File: config.mk
export PLATFORM = ihp-sg13g2
export DESIGN_NAME = ram_arbiter
export DESIGN_NICKNAME = d
export VERILOG_FILES = /design/src/rtl/nibbler_ram_pkg.sv /design/src/rtl/ram_arb_pick.sv /design/src/rtl/ram_arbiter.sv
export SDC_FILE = /design/constraint.sdc
export NUM_CORES = 1
export LEC_CHECK = 0
export ABC_AREA = 1
export CAP_MARGIN = 20
export CORE_MARGIN = 20
export CORE_UTILIZATION = 60
export DETAILED_ROUTE_END_ITERATION = 7
export DONT_BUFFER_PORTS = 1
export PLACE_DENSITY_LB_ADDON = 0.05
export SYNTH_ARGS = -nofsm -noshare
export SYNTH_HDL_FRONTEND = slang
export SYNTH_SLANG_ARGS = --single-unit
File: constraint.sdc
create_clock -name clk -period 3.4 [get_ports clk]
set_clock_uncertainty 0.05 [all_clocks]
set_input_delay 0.68 -clock clk [delete_from_list [all_inputs] [get_ports clk]]
set_output_delay 0.68 -clock clk [all_outputs]
set_load 0.01 [all_outputs]
File: src/rtl/nibbler_ram_pkg.sv
// Shared types and constants for the Nibbler 4096x4 RAM arbiter.
package nibbler_ram_pkg;

    localparam int RAM_AW = 12;
    localparam int RAM_DW = 4;

    typedef enum logic [1:0] {
        IDLE   = 2'd0,
        SETUP  = 2'd1,
        STROBE = 2'd2,
        HOLD   = 2'd3
    } ram_arb_state_t;

    localparam logic PORT_CPU = 1'b0;
    localparam logic PORT_LDR = 1'b1;

    function automatic logic [1:0] port_mask(input logic port);
        return (port == PORT_LDR) ? 2'b10 : 2'b01;
    endfunction

endpackage

File: src/rtl/ram_arb_pick.sv
// Combinational winner selector for the two RAM requesters.
// RAM_ARB_RR_EN selects round-robin tie breaking; otherwise the CPU port has fixed priority.
module ram_arb_pick
    import nibbler_ram_pkg::*;
(
    input  logic [1:0] req,
    input  logic       last,
    input  logic [1:0] excl,
    output logic       gnt,
    output logic       gnt_vld
);

    logic [1:0] cand;

    assign cand    = req & ~excl;
    assign gnt_vld = |cand;

`ifdef RAM_ARB_RR_EN
    always_comb begin
        if (&cand)
            gnt = ~last;
        else if (cand[0])
            gnt = PORT_CPU;
        else
            gnt = PORT_LDR;
    end
`else
    logic unused_last;
    assign unused_last = last;
    assign gnt = cand[0] ? PORT_CPU : PORT_LDR;
`endif

endmodule

File: src/rtl/ram_arbiter.sv
// Two-port arbiter and SETUP/STROBE/HOLD sequencer for the Nibbler asynchronous RAM.
// Define RAM_ARB_RR_EN for round-robin tie breaking (default: CPU fixed priority).
module ram_arbiter
    import nibbler_ram_pkg::*;
#(
    parameter int unsigned STROBE_CYCLES = 1
) (
    input  logic              clk,
    input  logic              reset,
    input  logic              cpu_req,
    input  logic              cpu_we,
    input  logic [RAM_AW-1:0] cpu_addr,
    input  logic [RAM_DW-1:0] cpu_wdata,
    output logic              cpu_ack,
    output logic [RAM_DW-1:0] cpu_rdata,
    input  logic              ldr_req,
    input  logic              ldr_we,
    input  logic [RAM_AW-1:0] ldr_addr,
    input  logic [RAM_DW-1:0] ldr_wdata,
    output logic              ldr_ack,
    output logic [RAM_DW-1:0] ldr_rdata,
    output logic [RAM_AW-1:0] ram_addr,
    output logic              ram_n_cs,
    output logic              ram_n_we,
    output logic [RAM_DW-1:0] ram_wdata,
    output logic              ram_wdata_oe,
    input  logic [RAM_DW-1:0] ram_rdata,
    output logic              busy
);

    localparam logic [3:0] STROBE_LOAD = 4'(STROBE_CYCLES);

    ram_arb_state_t    state, state_d;
    logic [3:0]        cnt, cnt_d;
    logic              cur_port, cur_we, last_port;
    logic              grant;
    logic [1:0]        pick_excl;
    logic              pick_gnt, pick_vld;
    logic              pick_we;
    logic [RAM_AW-1:0] pick_addr;
    logic [RAM_DW-1:0] pick_wdata;
    logic              nxt_we, n_cs_d, n_we_d, oe_d, busy_d;
    logic              cpu_ack_d, ldr_ack_d, rd_capture;

    // In HOLD the port just served is masked so only the other one can chain in.
    assign pick_excl = (state == HOLD) ? port_mask(cur_port) : 2'b00;

    ram_arb_pick u_pick (
        .req     ({ldr_req, cpu_req}),
        .last    (last_port),
        .excl    (pick_excl),
        .gnt     (pick_gnt),
        .gnt_vld (pick_vld)
    );

    assign pick_we    = (pick_gnt == PORT_LDR) ? ldr_we    : cpu_we;
    assign pick_addr  = (pick_gnt == PORT_LDR) ? ldr_addr  : cpu_addr;
    assign pick_wdata = (pick_gnt == PORT_LDR) ? ldr_wdata : cpu_wdata;

    always_ff @(posedge clk or posedge reset) begin
        if (reset) begin
            state <= IDLE;
            cnt   <= '0;
        end else begin
            state <= state_d;
            cnt   <= cnt_d;
        end
    end

    always_comb begin
        state_d = state;
        cnt_d   = cnt;
        grant   = 1'b0;
        case (state)
            IDLE: begin
                if (pick_vld) begin
                    state_d = SETUP;
                    grant   = 1'b1;
                end
            end
            SETUP: begin
                state_d = STROBE;
                cnt_d   = STROBE_LOAD;
            end
            STROBE: begin
                if (cnt == 4'd1)
                    state_d = HOLD;
                else
                    cnt_d = cnt - 4'd1;
            end
            HOLD: begin
                if (pick_vld) begin
                    state_d = SETUP;
                    grant   = 1'b1;
                end else begin
                    state_d = IDLE;
                end
            end
        endcase
    end

    // Outputs are decoded from the next state so they come straight off flops.
    always_comb begin
        nxt_we     = grant ? pick_we : cur_we;
        busy_d     = (state_d != IDLE);
        oe_d       = busy_d && nxt_we;
        n_cs_d     = (state_d != STROBE);
        n_we_d     = !((state_d == STROBE) && nxt_we);
        cpu_ack_d  = (state_d == HOLD) && (cur_port == PORT_CPU);
        ldr_ack_d  = (state_d == HOLD) && (cur_port == PORT_LDR);
        rd_capture = (state == STROBE) && (state_d == HOLD) && !cur_we;
    end

    always_ff @(posedge clk or posedge reset) begin
        if (reset) begin
            cur_port     <= PORT_CPU;
            cur_we       <= 1'b0;
            last_port    <= PORT_LDR;
            ram_addr     <= '0;
            ram_wdata    <= '0;
            ram_wdata_oe <= 1'b0;
            ram_n_cs     <= 1'b1;
            ram_n_we     <= 1'b1;
            cpu_ack      <= 1'b0;
            ldr_ack      <= 1'b0;
            busy         <= 1'b0;
            cpu_rdata    <= '0;
            ldr_rdata    <= '0;
        end else begin
            if (grant) begin
                cur_port  <= pick_gnt;
                cur_we    <= pick_we;
                last_port <= pick_gnt;
                ram_addr  <= pick_addr;
                ram_wdata <= pick_wdata;
            end
            if (rd_capture) begin
                if (cur_port == PORT_LDR)
                    ldr_rdata <= ram_rdata;
                else
                    cpu_rdata <= ram_rdata;
            end
            ram_wdata_oe <= oe_d;
            ram_n_cs     <= n_cs_d;
            ram_n_we     <= n_we_d;
            cpu_ack      <= cpu_ack_d;
            ldr_ack      <= ldr_ack_d;
            busy         <= busy_d;
        end
    end

endmodule

==> results.yml, run 1 <==
floorplan:
  tap_cells: 0
  die_area_sq_um: 13230
  fp.dieW_um: 115.0
  start_util_pct: 63.23
  die_y_um: 115.0
  core_sq_um: 5343
  rows: 19
  num_io_pins: 72
global_routing:
  gr-total-overflow: 0
  grt_usage_pct: 6.344
  grt_pass1_vias: 1264
  antenna_found_initial: 0
  grt_pass1_wl_mm: 8.618
  grt_max_degree: 9
route:
  vias: 1263
  antenna_left: 0
  first_iter_violations: 86
  drt_pass1_iterations: 4
  drt_drc_violations_left: 0
  wl_per_cell_um: 27.02
  via_per_inst: 6.014
  drt-total-wl_mm: 5.674
layout:
  design_area_sq_um: 3469
  layout-drive-gt1-share_pct: 20.48
  synthToLayoutAreaGrowth_pct: 2.685
  final_nets: 252
  diodes: 0
  n_fill_cell: 247
timing:
  rsz0062_at_grt: "no"
  fanout_violations: 0
  setup_viol: 0
  finalHoldViolCount: 0
  whs_ns: 0.2676
  setup_ws_ns: 1.947
  slew_headroom_pct: 88.57
  worst_slew_pin_slew_ns: 0.2866
  tns_ns: 0
  period_minus_slack_ns: 1.453
  maxSlewViolCount: 0
  period_share_pct: 42.75
  fmax_mhz: 688.0
pwr:
  power.density_nw_per_um2: 477.2
  total_power_uw: 1656
  power_leakage_uw: 0.1406
  peakVddDrop_mv: 11.53
yosys:
  synth_area_sq_um: 3378
  synth_comb_area_leader: "simple AND/OR/NAND/NOR gates"
  yosysWarnings: 1
  muxShareOfSynthArea_pct: 0
  ys_seq_area_share_pct: 55.10
  synth-simple-area-share_pct: 23.15
  yosysTopAreaCell: "dfrbpq_1"
  synth_area_leaders: "dfrbpq_1, nand2_1, a21oi_2, o21ai_1, nor2_2"
  synth_xor_area_share_pct: 0.8593
  synth_cell_types: 22
  syn_area_per_cell_sq_um: 17.50
  synthCells: 193
  synth_top_area_share_pct: 55.10
  ys_ff_latch: 38
  synth_nets: 235
  synth_compound_area_share_pct: 13.00
placement:
  placed_area_sq_um: 3328
  post-place-ws_ns: 1.720
  portBuffers: 0
  dpl.hpwl_mm: 4.693
  gp_routability_congestion: 0.5672
critical_path:
  rr_worst_depth: 8
  criticalPathCategory: "register to register"
  r2r-start: "cur_port$_DFFE_PP0P_"
  critical-path-max-stage-delay_ns: 0.31
  endpoint_kind: "register"
  timing.rr.end: "ram_addr[7]$_DFFE_PP0P_"
  slowest_stage: "dfrbpq_1"
  crit_chain: "inv_8 -> nand3_1 -> nand2_2 -> a21oi_2 -> buf_1 -> buf_1 -> nor2_2 -> a21oi_2"
  cp_data_arrival_time_ns: 1.51
  rrSetupSlack_ns: 1.95
  worstPathRequired_ns: 3.45
  worstSetupStartpointType: "register"
  worstPathMaxFanout: 8
clocking:
  clk_pin_slew_ns: 0.04
  hold_buffers: 0
  cts_setup_buffers: 0
  clk_latency_ns: 0.22
  cts_tree: "done"
  clock_path_buffers: 2
  cts_resized: 0
  root_buffer: "buf_4"
  cts_buffers: 9
  cts.htree.levels: 3
  numClockSinks: 38
worst_hold_path:
  hold_depth: 2
  hold-path-endpoint: "cnt[0]$_DFFE_PP0P_"
  hold_class: "register to register"
  min_from: "cnt[0]$_DFFE_PP0P_"
job:
  cap_violations: 0
status:
  run_status: "finished clean"
metal layers:
layer   routed length (um)  track usage [%]  vias to the layer above
Metal5                   0                0                        -
Metal4                  97           0.1492                        0
Metal3                2432            9.555                       22
Metal1                   -                -                      692
Metal2                3144            16.56                      549
final cells by class:
| type | count | area [sq um] | area share, % |
|---|---|---|---|
| Sequential cell | 38 | 1862 | 53.66 |
| Multi-Input combinational cell | 129 | 1250 | 36.04 |
| Clock buffer | 9 | 130.6 | 3.766 |
| Timing Repair Buffer | 16 | 116.1 | 3.347 |
| Inverter | 16 | 99.79 | 2.877 |
| Clock inverter | 2 | 10.89 | 0.3138 |
cell usage after synthesis:
cell / n
nor2_2: 15
inv_1: 15
nor2b_1: 2
nand2_2: 2
buf_2: 3
inv_8: 1
buf_1: 1
xnor2_1: 1
buf_8: 5
nor3_2: 1
nand2_1: 31
xor2_1: 1
a21oi_2: 15
a21o_1: 1
nand4_1: 8
buf_4: 1
nand3_1: 6
nand2b_1: 16
a21oi_1: 3
nor2_1: 7
dfrbpq_1: 38
o21ai_1: 20
stage by stage:
step / std cells / util (%)
2_1_floorplan: 193 / -
3_3_place_gp: 199 / 62.28
3_5_place_dp: 199 / 62.28
4_1_cts: 210 / 64.92
5_1_grt: 210 / 64.92
6_report: 210 / 64.92
kinds of logic after synthesis:
kind of cell	Yosys count
and+or+nand+nor	88
DFF	38
buffers and inverters	26
xor gates and xnor gates	2
AOI/OAI and AO/OA	39
flip-flops by register name, summed over array words and instances (netlist names), 2 cells and up:
name	flops
cnt	4
cpu_rdata	4
ldr_rdata	4
ram_addr	12
ram_wdata	4
state	2
where the power goes:
group | switching (uW) | internal, uW
combinational | 278 | 156
clock | 94.9 | 98.5
sequential | 133 | 895
critical path: cells and delay by family, from the launching register on:
| kind | cells | cell delay [ns] |
|---|---|---|
| buf+inv | 3 | 0.51 |
| flops | 1 | 0.31 |
| simple gates | 3 | 0.25 |
| compound gates | 2 | 0.20 |
cell usage in the layout, fill, tap and decap left out:
cell       n
nand4_1    8
xor2_1     1
dfrbpq_1  38
buf_4      9
nor2_2    15
a21o_1     1
nand2_1   31
nand2b_1  16
a21oi_2   15
o21ai_1   20
nor2b_1    2
inv_8      1
nor2_1     7
a21oi_1    3
xnor2_1    1
inv_1     17
nor3_2     1
nand3_1    6
buf_1     16
nand2_2    2
worst max-delay path by stage:
stage	from	end	slack (ns)	cells after the start
global route	cur_port$_DFFE_PP0P_	ram_addr[7]$_DFFE_PP0P_	1.81	8
global placement	reset	cpu_rdata[3]$_DFFE_PP0P_	1.75	4
floorplan	reset	busy$_DFF_PP0_	1.80	1
detailed placement	ldr_req	ram_addr[7]$_DFFE_PP0P_	1.72	6
CTS	cur_port$_DFFE_PP0P_	ram_addr[7]$_DFFE_PP0P_	1.93	8
finish	cur_port$_DFFE_PP0P_	ram_addr[7]$_DFFE_PP0P_	1.95	8
(Power assumes the default switching activity.)
==> run 2, diff against run 1 <==
==> constraint.sdc (replaced) <==
create_clock -name clk -period 1.35 [get_ports clk]
set_clock_uncertainty 0.05 [all_clocks]
set_input_delay 0.27 -clock clk [delete_from_list [all_inputs] [get_ports clk]]
set_output_delay 0.27 -clock clk [all_outputs]
set_load 0.01 [all_outputs]
==> results.yml, run 2 (same netlist as run 1, synthesis figures left out) <==
status:
  run_status: "finished clean"
route:
  wl_metal2_mm: 3.377
  drt-total-wl_mm: 5.937
  via_per_inst: 6.056
  wl_per_cell_um: 27.74
  antenna_left: 0
  wl_metal3_mm: 2.466
  drt_pass1_iterations: 4
  first_iter_violations: 65
  dr_wl_metal4_um: 93
  vias: 1296
  drt_drc_violations_left: 0
layout:
  final_common_cell: "dfrbpq_1"
  largest_register_ffs: 12
  synthToLayoutAreaGrowth_pct: 3.867
  registers.top_by_ff_count: "ram_addr"
  layout-drive-gt1-share_pct: 22.90
  final_cell_mix: "dfrbpq_1, nand2_1, o21ai_1"
  diodes: 0
  final_nets: 256
timing:
  slew_headroom_pct: 89.28
  setup_viol: 0
  tns_ns: 0
  period_minus_slack_ns: 1.234
  period_share_pct: 91.38
  fmax_mhz: 810.7
  fanout_violations: 0
  finalHoldViolCount: 0
  whs_ns: 0.1094
  rsz0062_at_grt: "no"
  maxSlewViolCount: 0
  worst_slew_pin_slew_ns: 0.2687
critical_path:
  worstSetupStartpointType: "register"
  worstPathRequired_ns: 1.40
  r2r-start: "cur_port$_DFFE_PP0P_"
  critPathBufInv: 3
  cp_data_arrival_time_ns: 1.29
  endpoint_kind: "register"
  slowest_stage: "dfrbpq_1"
  cp_common_cell: "a21oi_2"
  cpLargestDelayFamily: "buffers and inverters"
  path_depth: 8
  worstPathMaxFanout: 8
  critical-path-max-stage-delay_ns: 0.31
  critPathCapture: "ram_wdata[0]$_DFFE_PP0P_"
  critPathLaunch: "cur_port$_DFFE_PP0P_"
  rr_worst_depth: 8
  rrSetupSlack_ns: 0.12
  criticalPathCategory: "register to register"
  crit_chain: "inv_8 -> nand3_1 -> nand2_2 -> a21oi_2 -> buf_1 -> buf_2 -> nor2_2 -> a21oi_2"
  timing.rr.end: "ram_wdata[0]$_DFFE_PP0P_"
clocking:
  hold_buffers: 0
  cts_resized: 0
  cts.htree.levels: 3
  cts_buffers: 9
  clk_pin_slew_ns: 0.04
  clk_latency_ns: 0.22
  root_buffer: "buf_4"
  cts_setup_buffers: 0
  cts_tree: "done"
  numClockSinks: 38
  clock_path_buffers: 2
worst_hold_path:
  hold_depth: 2
  hold_class: "input port to register"
floorplan:
  tap_cells: 0
  num_io_pins: 72
  die_y_um: 115.0
  start_util_pct: 63.23
  die_area_sq_um: 13230
  fp.dieW_um: 115.0
  rows: 19
  core_sq_um: 5343
global_routing:
  grt_pass1_vias: 1290
  metal2_usage_pct: 17.38
  antenna_found_initial: 0
  grt_util_metal4_pct: 0
  grtUsagemetal3_pct: 9.696
  gr-max-usage-layer: "Metal2"
  grt_pass1_wl_mm: 8.834
  grt_usage_pct: 6.529
  gr-total-overflow: 0
  grt_max_degree: 9
job:
  cap_violations: 0
placement:
  gp_routability_congestion: 0.5655
  portBuffers: 0
  dpl.hpwl_mm: 4.980
pwr:
  power.density_nw_per_um2: 1199
  power_leakage_uw: 0.1351
  peakVddDrop_mv: 10.19
[run 2: area by class of cell]
class / count / area [sq um]
inverters: 16 / 99.79
multi-input cells: 129 / 1250
repair buffers: 20 / 156.0
clock buffers: 9 / 130.6
flip-flops and latches: 38 / 1862
clock inverters: 2 / 10.89
fillers: 259 / 1834
[run 2: how the worst min path moves through the flow]
stage | startpoint | to
after floorplan | cnt[1]$_DFFE_PP0P_ | cnt[1]$_DFFE_PP0P_
after global placement | cnt[0]$_DFFE_PP0P_ | cnt[0]$_DFFE_PP0P_
after detailed placement | cnt[0]$_DFFE_PP0P_ | cnt[0]$_DFFE_PP0P_
after CTS | ram_rdata[1] | cpu_rdata[1]$_DFFE_PP0P_
after global routing | ram_rdata[1] | cpu_rdata[1]$_DFFE_PP0P_
final | ram_rdata[3] | cpu_rdata[3]$_DFFE_PP0P_
[run 2: where the power goes]
group / total (uW) / switching [uW] / internal [uW]
Clock: 486 / 238 / 248
Combinational: 1130 / 703 / 425
Sequential: 2590 / 339 / 2250
[run 2: layer usage]
metal,share of wire [%],vias up
Metal5,0,-
Metal4,1.6,0
Metal3,42,20
Metal2,57,578
Metal1,-,698
[run 2: per-stage QoR]
step / power, uW / std cells / area (sq um) / setup WS [ns] / util [%]
3_5_place_dp: 3764 / 203 / 3368 / 0.1229 / 63.02
3_3_place_gp: 3699 / 203 / 3368 / 0.1799 / 63.02
5_1_grt: 4454 / 214 / 3509 / 0.01793 / 65.67
2_1_floorplan: 3596 / 193 / 3378 / 0.1613 / -
6_report: 4207 / 214 / 3509 / 0.1164 / 65.67
4_1_cts: 4252 / 214 / 3509 / 0.1139 / 65.67
==> run 3, diff against run 2 <==
--- a/config.mk
+++ b/config.mk
@@ -8,7 +8,7 @@
 export ABC_AREA = 1
 export CAP_MARGIN = 20
 export CORE_MARGIN = 20
-export CORE_UTILIZATION = 60
+export CORE_UTILIZATION = 55
 export DETAILED_ROUTE_END_ITERATION = 7
 export DONT_BUFFER_PORTS = 1
 export PLACE_DENSITY_LB_ADDON = 0.05
==> constraint.sdc (replaced) <==
create_clock -name clk -period 1 [get_ports clk]
set_clock_uncertainty 0.05 [all_clocks]
set_input_delay 0.2 -clock clk [delete_from_list [all_inputs] [get_ports clk]]
set_output_delay 0.2 -clock clk [all_outputs]
set_load 0.1 [all_outputs]
==> results.yml, run 3 (same netlist as run 1, synthesis figures left out) <==
timing:
  period_minus_slack_ns: 1.077
  fmax_mhz: 928.6
  finalHoldViolCount: 0
  setup_ws_ns: -0.07691
  slew_headroom_pct: 91.03
  period_share_pct: 107.7
  maxSlewViolCount: 0
  worst_slew_pin_slew_ns: 0.2249
  rsz0062_at_grt: "yes"
  setup_viol: 21
  tns_ns: -1.156
  fanout_violations: 0
clocking:
  cts.htree.levels: 3
  clk_pin_slew_ns: 0.04
  hold_buffers: 0
  clk_latency_ns: 0.22
  clock_path_buffers: 2
  cts_buffers: 9
  root_buffer: "buf_4"
  cts_tree: "done"
  numClockSinks: 38
critical_path:
  timing.rr.end: "ram_addr[6]$_DFFE_PP0P_"
  cp_data_arrival_time_ns: 1.12
  rrSetupSlack_ns: -0.08
  worstPathRequired_ns: 1.05
  worstSetupStartpointType: "register"
  rr_worst_depth: 8
  r2r-start: "cur_port$_DFFE_PP0P_"
  critPathCapture: "ram_addr[6]$_DFFE_PP0P_"
  worstPathMaxFanout: 8
  critPathLaunch: "cur_port$_DFFE_PP0P_"
  criticalPathCategory: "register to register"
  endpoint_kind: "register"
route:
  wl_metal2_mm: 3.847
  vias: 1534
  wl_per_cell_um: 25.77
  wl_metal3_mm: 3.027
  antenna_left: 0
  first_iter_violations: 69
  drt-total-wl_mm: 7.010
  dr_wl_metal4_um: 125
  drt_drc_violations_left: 0
  via_per_inst: 5.640
  drt_pass1_iterations: 4
placement:
  dp_cells: 248
  placed_area_sq_um: 3894
  gp_routability_congestion: 0.6025
  post-place-ws_ns: -0.08123
  dpl.hpwl_mm: 5.382
  portBuffers: 0
layout:
  design_area_sq_um: 4353
  final_common_cell: "buf_2"
  final_cells: 272
  synthToLayoutAreaGrowth_pct: 28.84
  layout-drive-gt1-share_pct: 44.85
  diodes: 0
  final_cell_mix: "buf_2, dfrbpq_1, buf_1"
  final_nets: 314
  largest_register_ffs: 12
  registers.top_by_ff_count: "ram_addr"
floorplan:
  start_util_pct: 57.47
  tap_cells: 0
  num_io_pins: 72
  fp.dieW_um: 118.4
  rows: 20
  die_y_um: 118.4
  die_area_sq_um: 14010
  core_sq_um: 5879
global_routing:
  grt_pass1_vias: 1545
  metal2_usage_pct: 17.77
  grt_util_metal4_pct: 0
  gr-max-usage-layer: "Metal2"
  antenna_found_initial: 0
  grtUsagemetal3_pct: 10.37
  gr-total-overflow: 0
  grt_pass1_wl_mm: 10.30
  grt_usage_pct: 6.795
  grt_max_degree: 9
status:
  violations: "negative setup slack"
  run_status: "complete, but fails checks"
pwr:
  peakVddDrop_mv: 12.66
  power_leakage_uw: 0.1317
  power.density_nw_per_um2: 2030
job:
  cap_violations: 0
worst_hold_path:
  hold_class: "input port to register"
==> run 3: changes by cell type in the layout (fill, tap and decap cells not counted), moves of 4 or more <==
cell	previous run	this run
buf_2	6	42
inv_1	17	13
nand2_2	2	14
inv_2	0	4
buf_8	0	10
buf_1	14	22
nand2_1	31	19
==> run 3: worst max-delay path, stage by stage, from the launching register on <==
cell	delay [ns]
dfrbpq_2	0.21
inv_8	0.03
nand3_1	0.14
nand2_2	0.13
a21oi_2	0.10
buf_8	0.12
buf_8	0.09
nor2_2	0.05
a21oi_2	0.03
==> run 3: repair_timing <==
action / 4_1_cts / 5_1_grt
pin swaps: 6 / 12
setup endpoints to repair: 27 / 33
resized for setup: 16 / 25
setup buffers: 6 / 7
hold endpoints to repair: 0 / 0
==> run 3: power breakdown <==
part | switching [uW] | internal, uW
logic | 3260 | 1590
clock network | 332 | 336
registers | 266 | 3050
total | 3860 | 4980
==> run 3: how the worst min path moves through the flow <==
stage | start | to | slack (ns) | cells past startpoint
global route | ram_rdata[1] | ldr_rdata[1]$_DFFE_PP0P_ | 0.03 | 2
floorplan | cnt[1]$_DFFE_PP0P_ | cnt[1]$_DFFE_PP0P_ | 0.24 | 2
global placement | cpu_rdata[1]$_DFFE_PP0P_ | cpu_rdata[1]$_DFFE_PP0P_ | 0.23 | 2
detailed placement | cpu_rdata[1]$_DFFE_PP0P_ | cpu_rdata[1]$_DFFE_PP0P_ | 0.23 | 2
CTS | ram_rdata[1] | cpu_rdata[1]$_DFFE_PP0P_ | 0.03 | 2
finish | ram_rdata[2] | cpu_rdata[2]$_DFFE_PP0P_ | 0.03 | 2
==> run 3: area by class of cell <==
type | count | area [sq um]
Multi-Input combinational cell | 129 | 1310
Clock inverter | 2 | 10.89
Sequential cell | 38 | 1867
Fill cell | 257 | 1526
Inverter | 16 | 107.1
Clock buffer | 9 | 130.6
Timing Repair Buffer | 78 | 927.2
==> run 3: layer usage <==
layer,vias to the layer above,part of all wire [%]
Metal2,686,55
Metal3,28,43
Metal5,-,0.14
Metal4,2,1.8
Metal1,818,-
==> run 3: through the flow <==
stage / hold slack, ns / util, % / power (uW)
global placement: 0.2257 / 66.23 / 7525
CTS: 0.03069 / 71.08 / 8570
finish: 0.03441 / 74.04 / 8838
detailed placement: 0.2270 / 66.23 / 7640
global route: 0.02929 / 74.04 / 9207
floorplan: 0.2383 / - / 6603
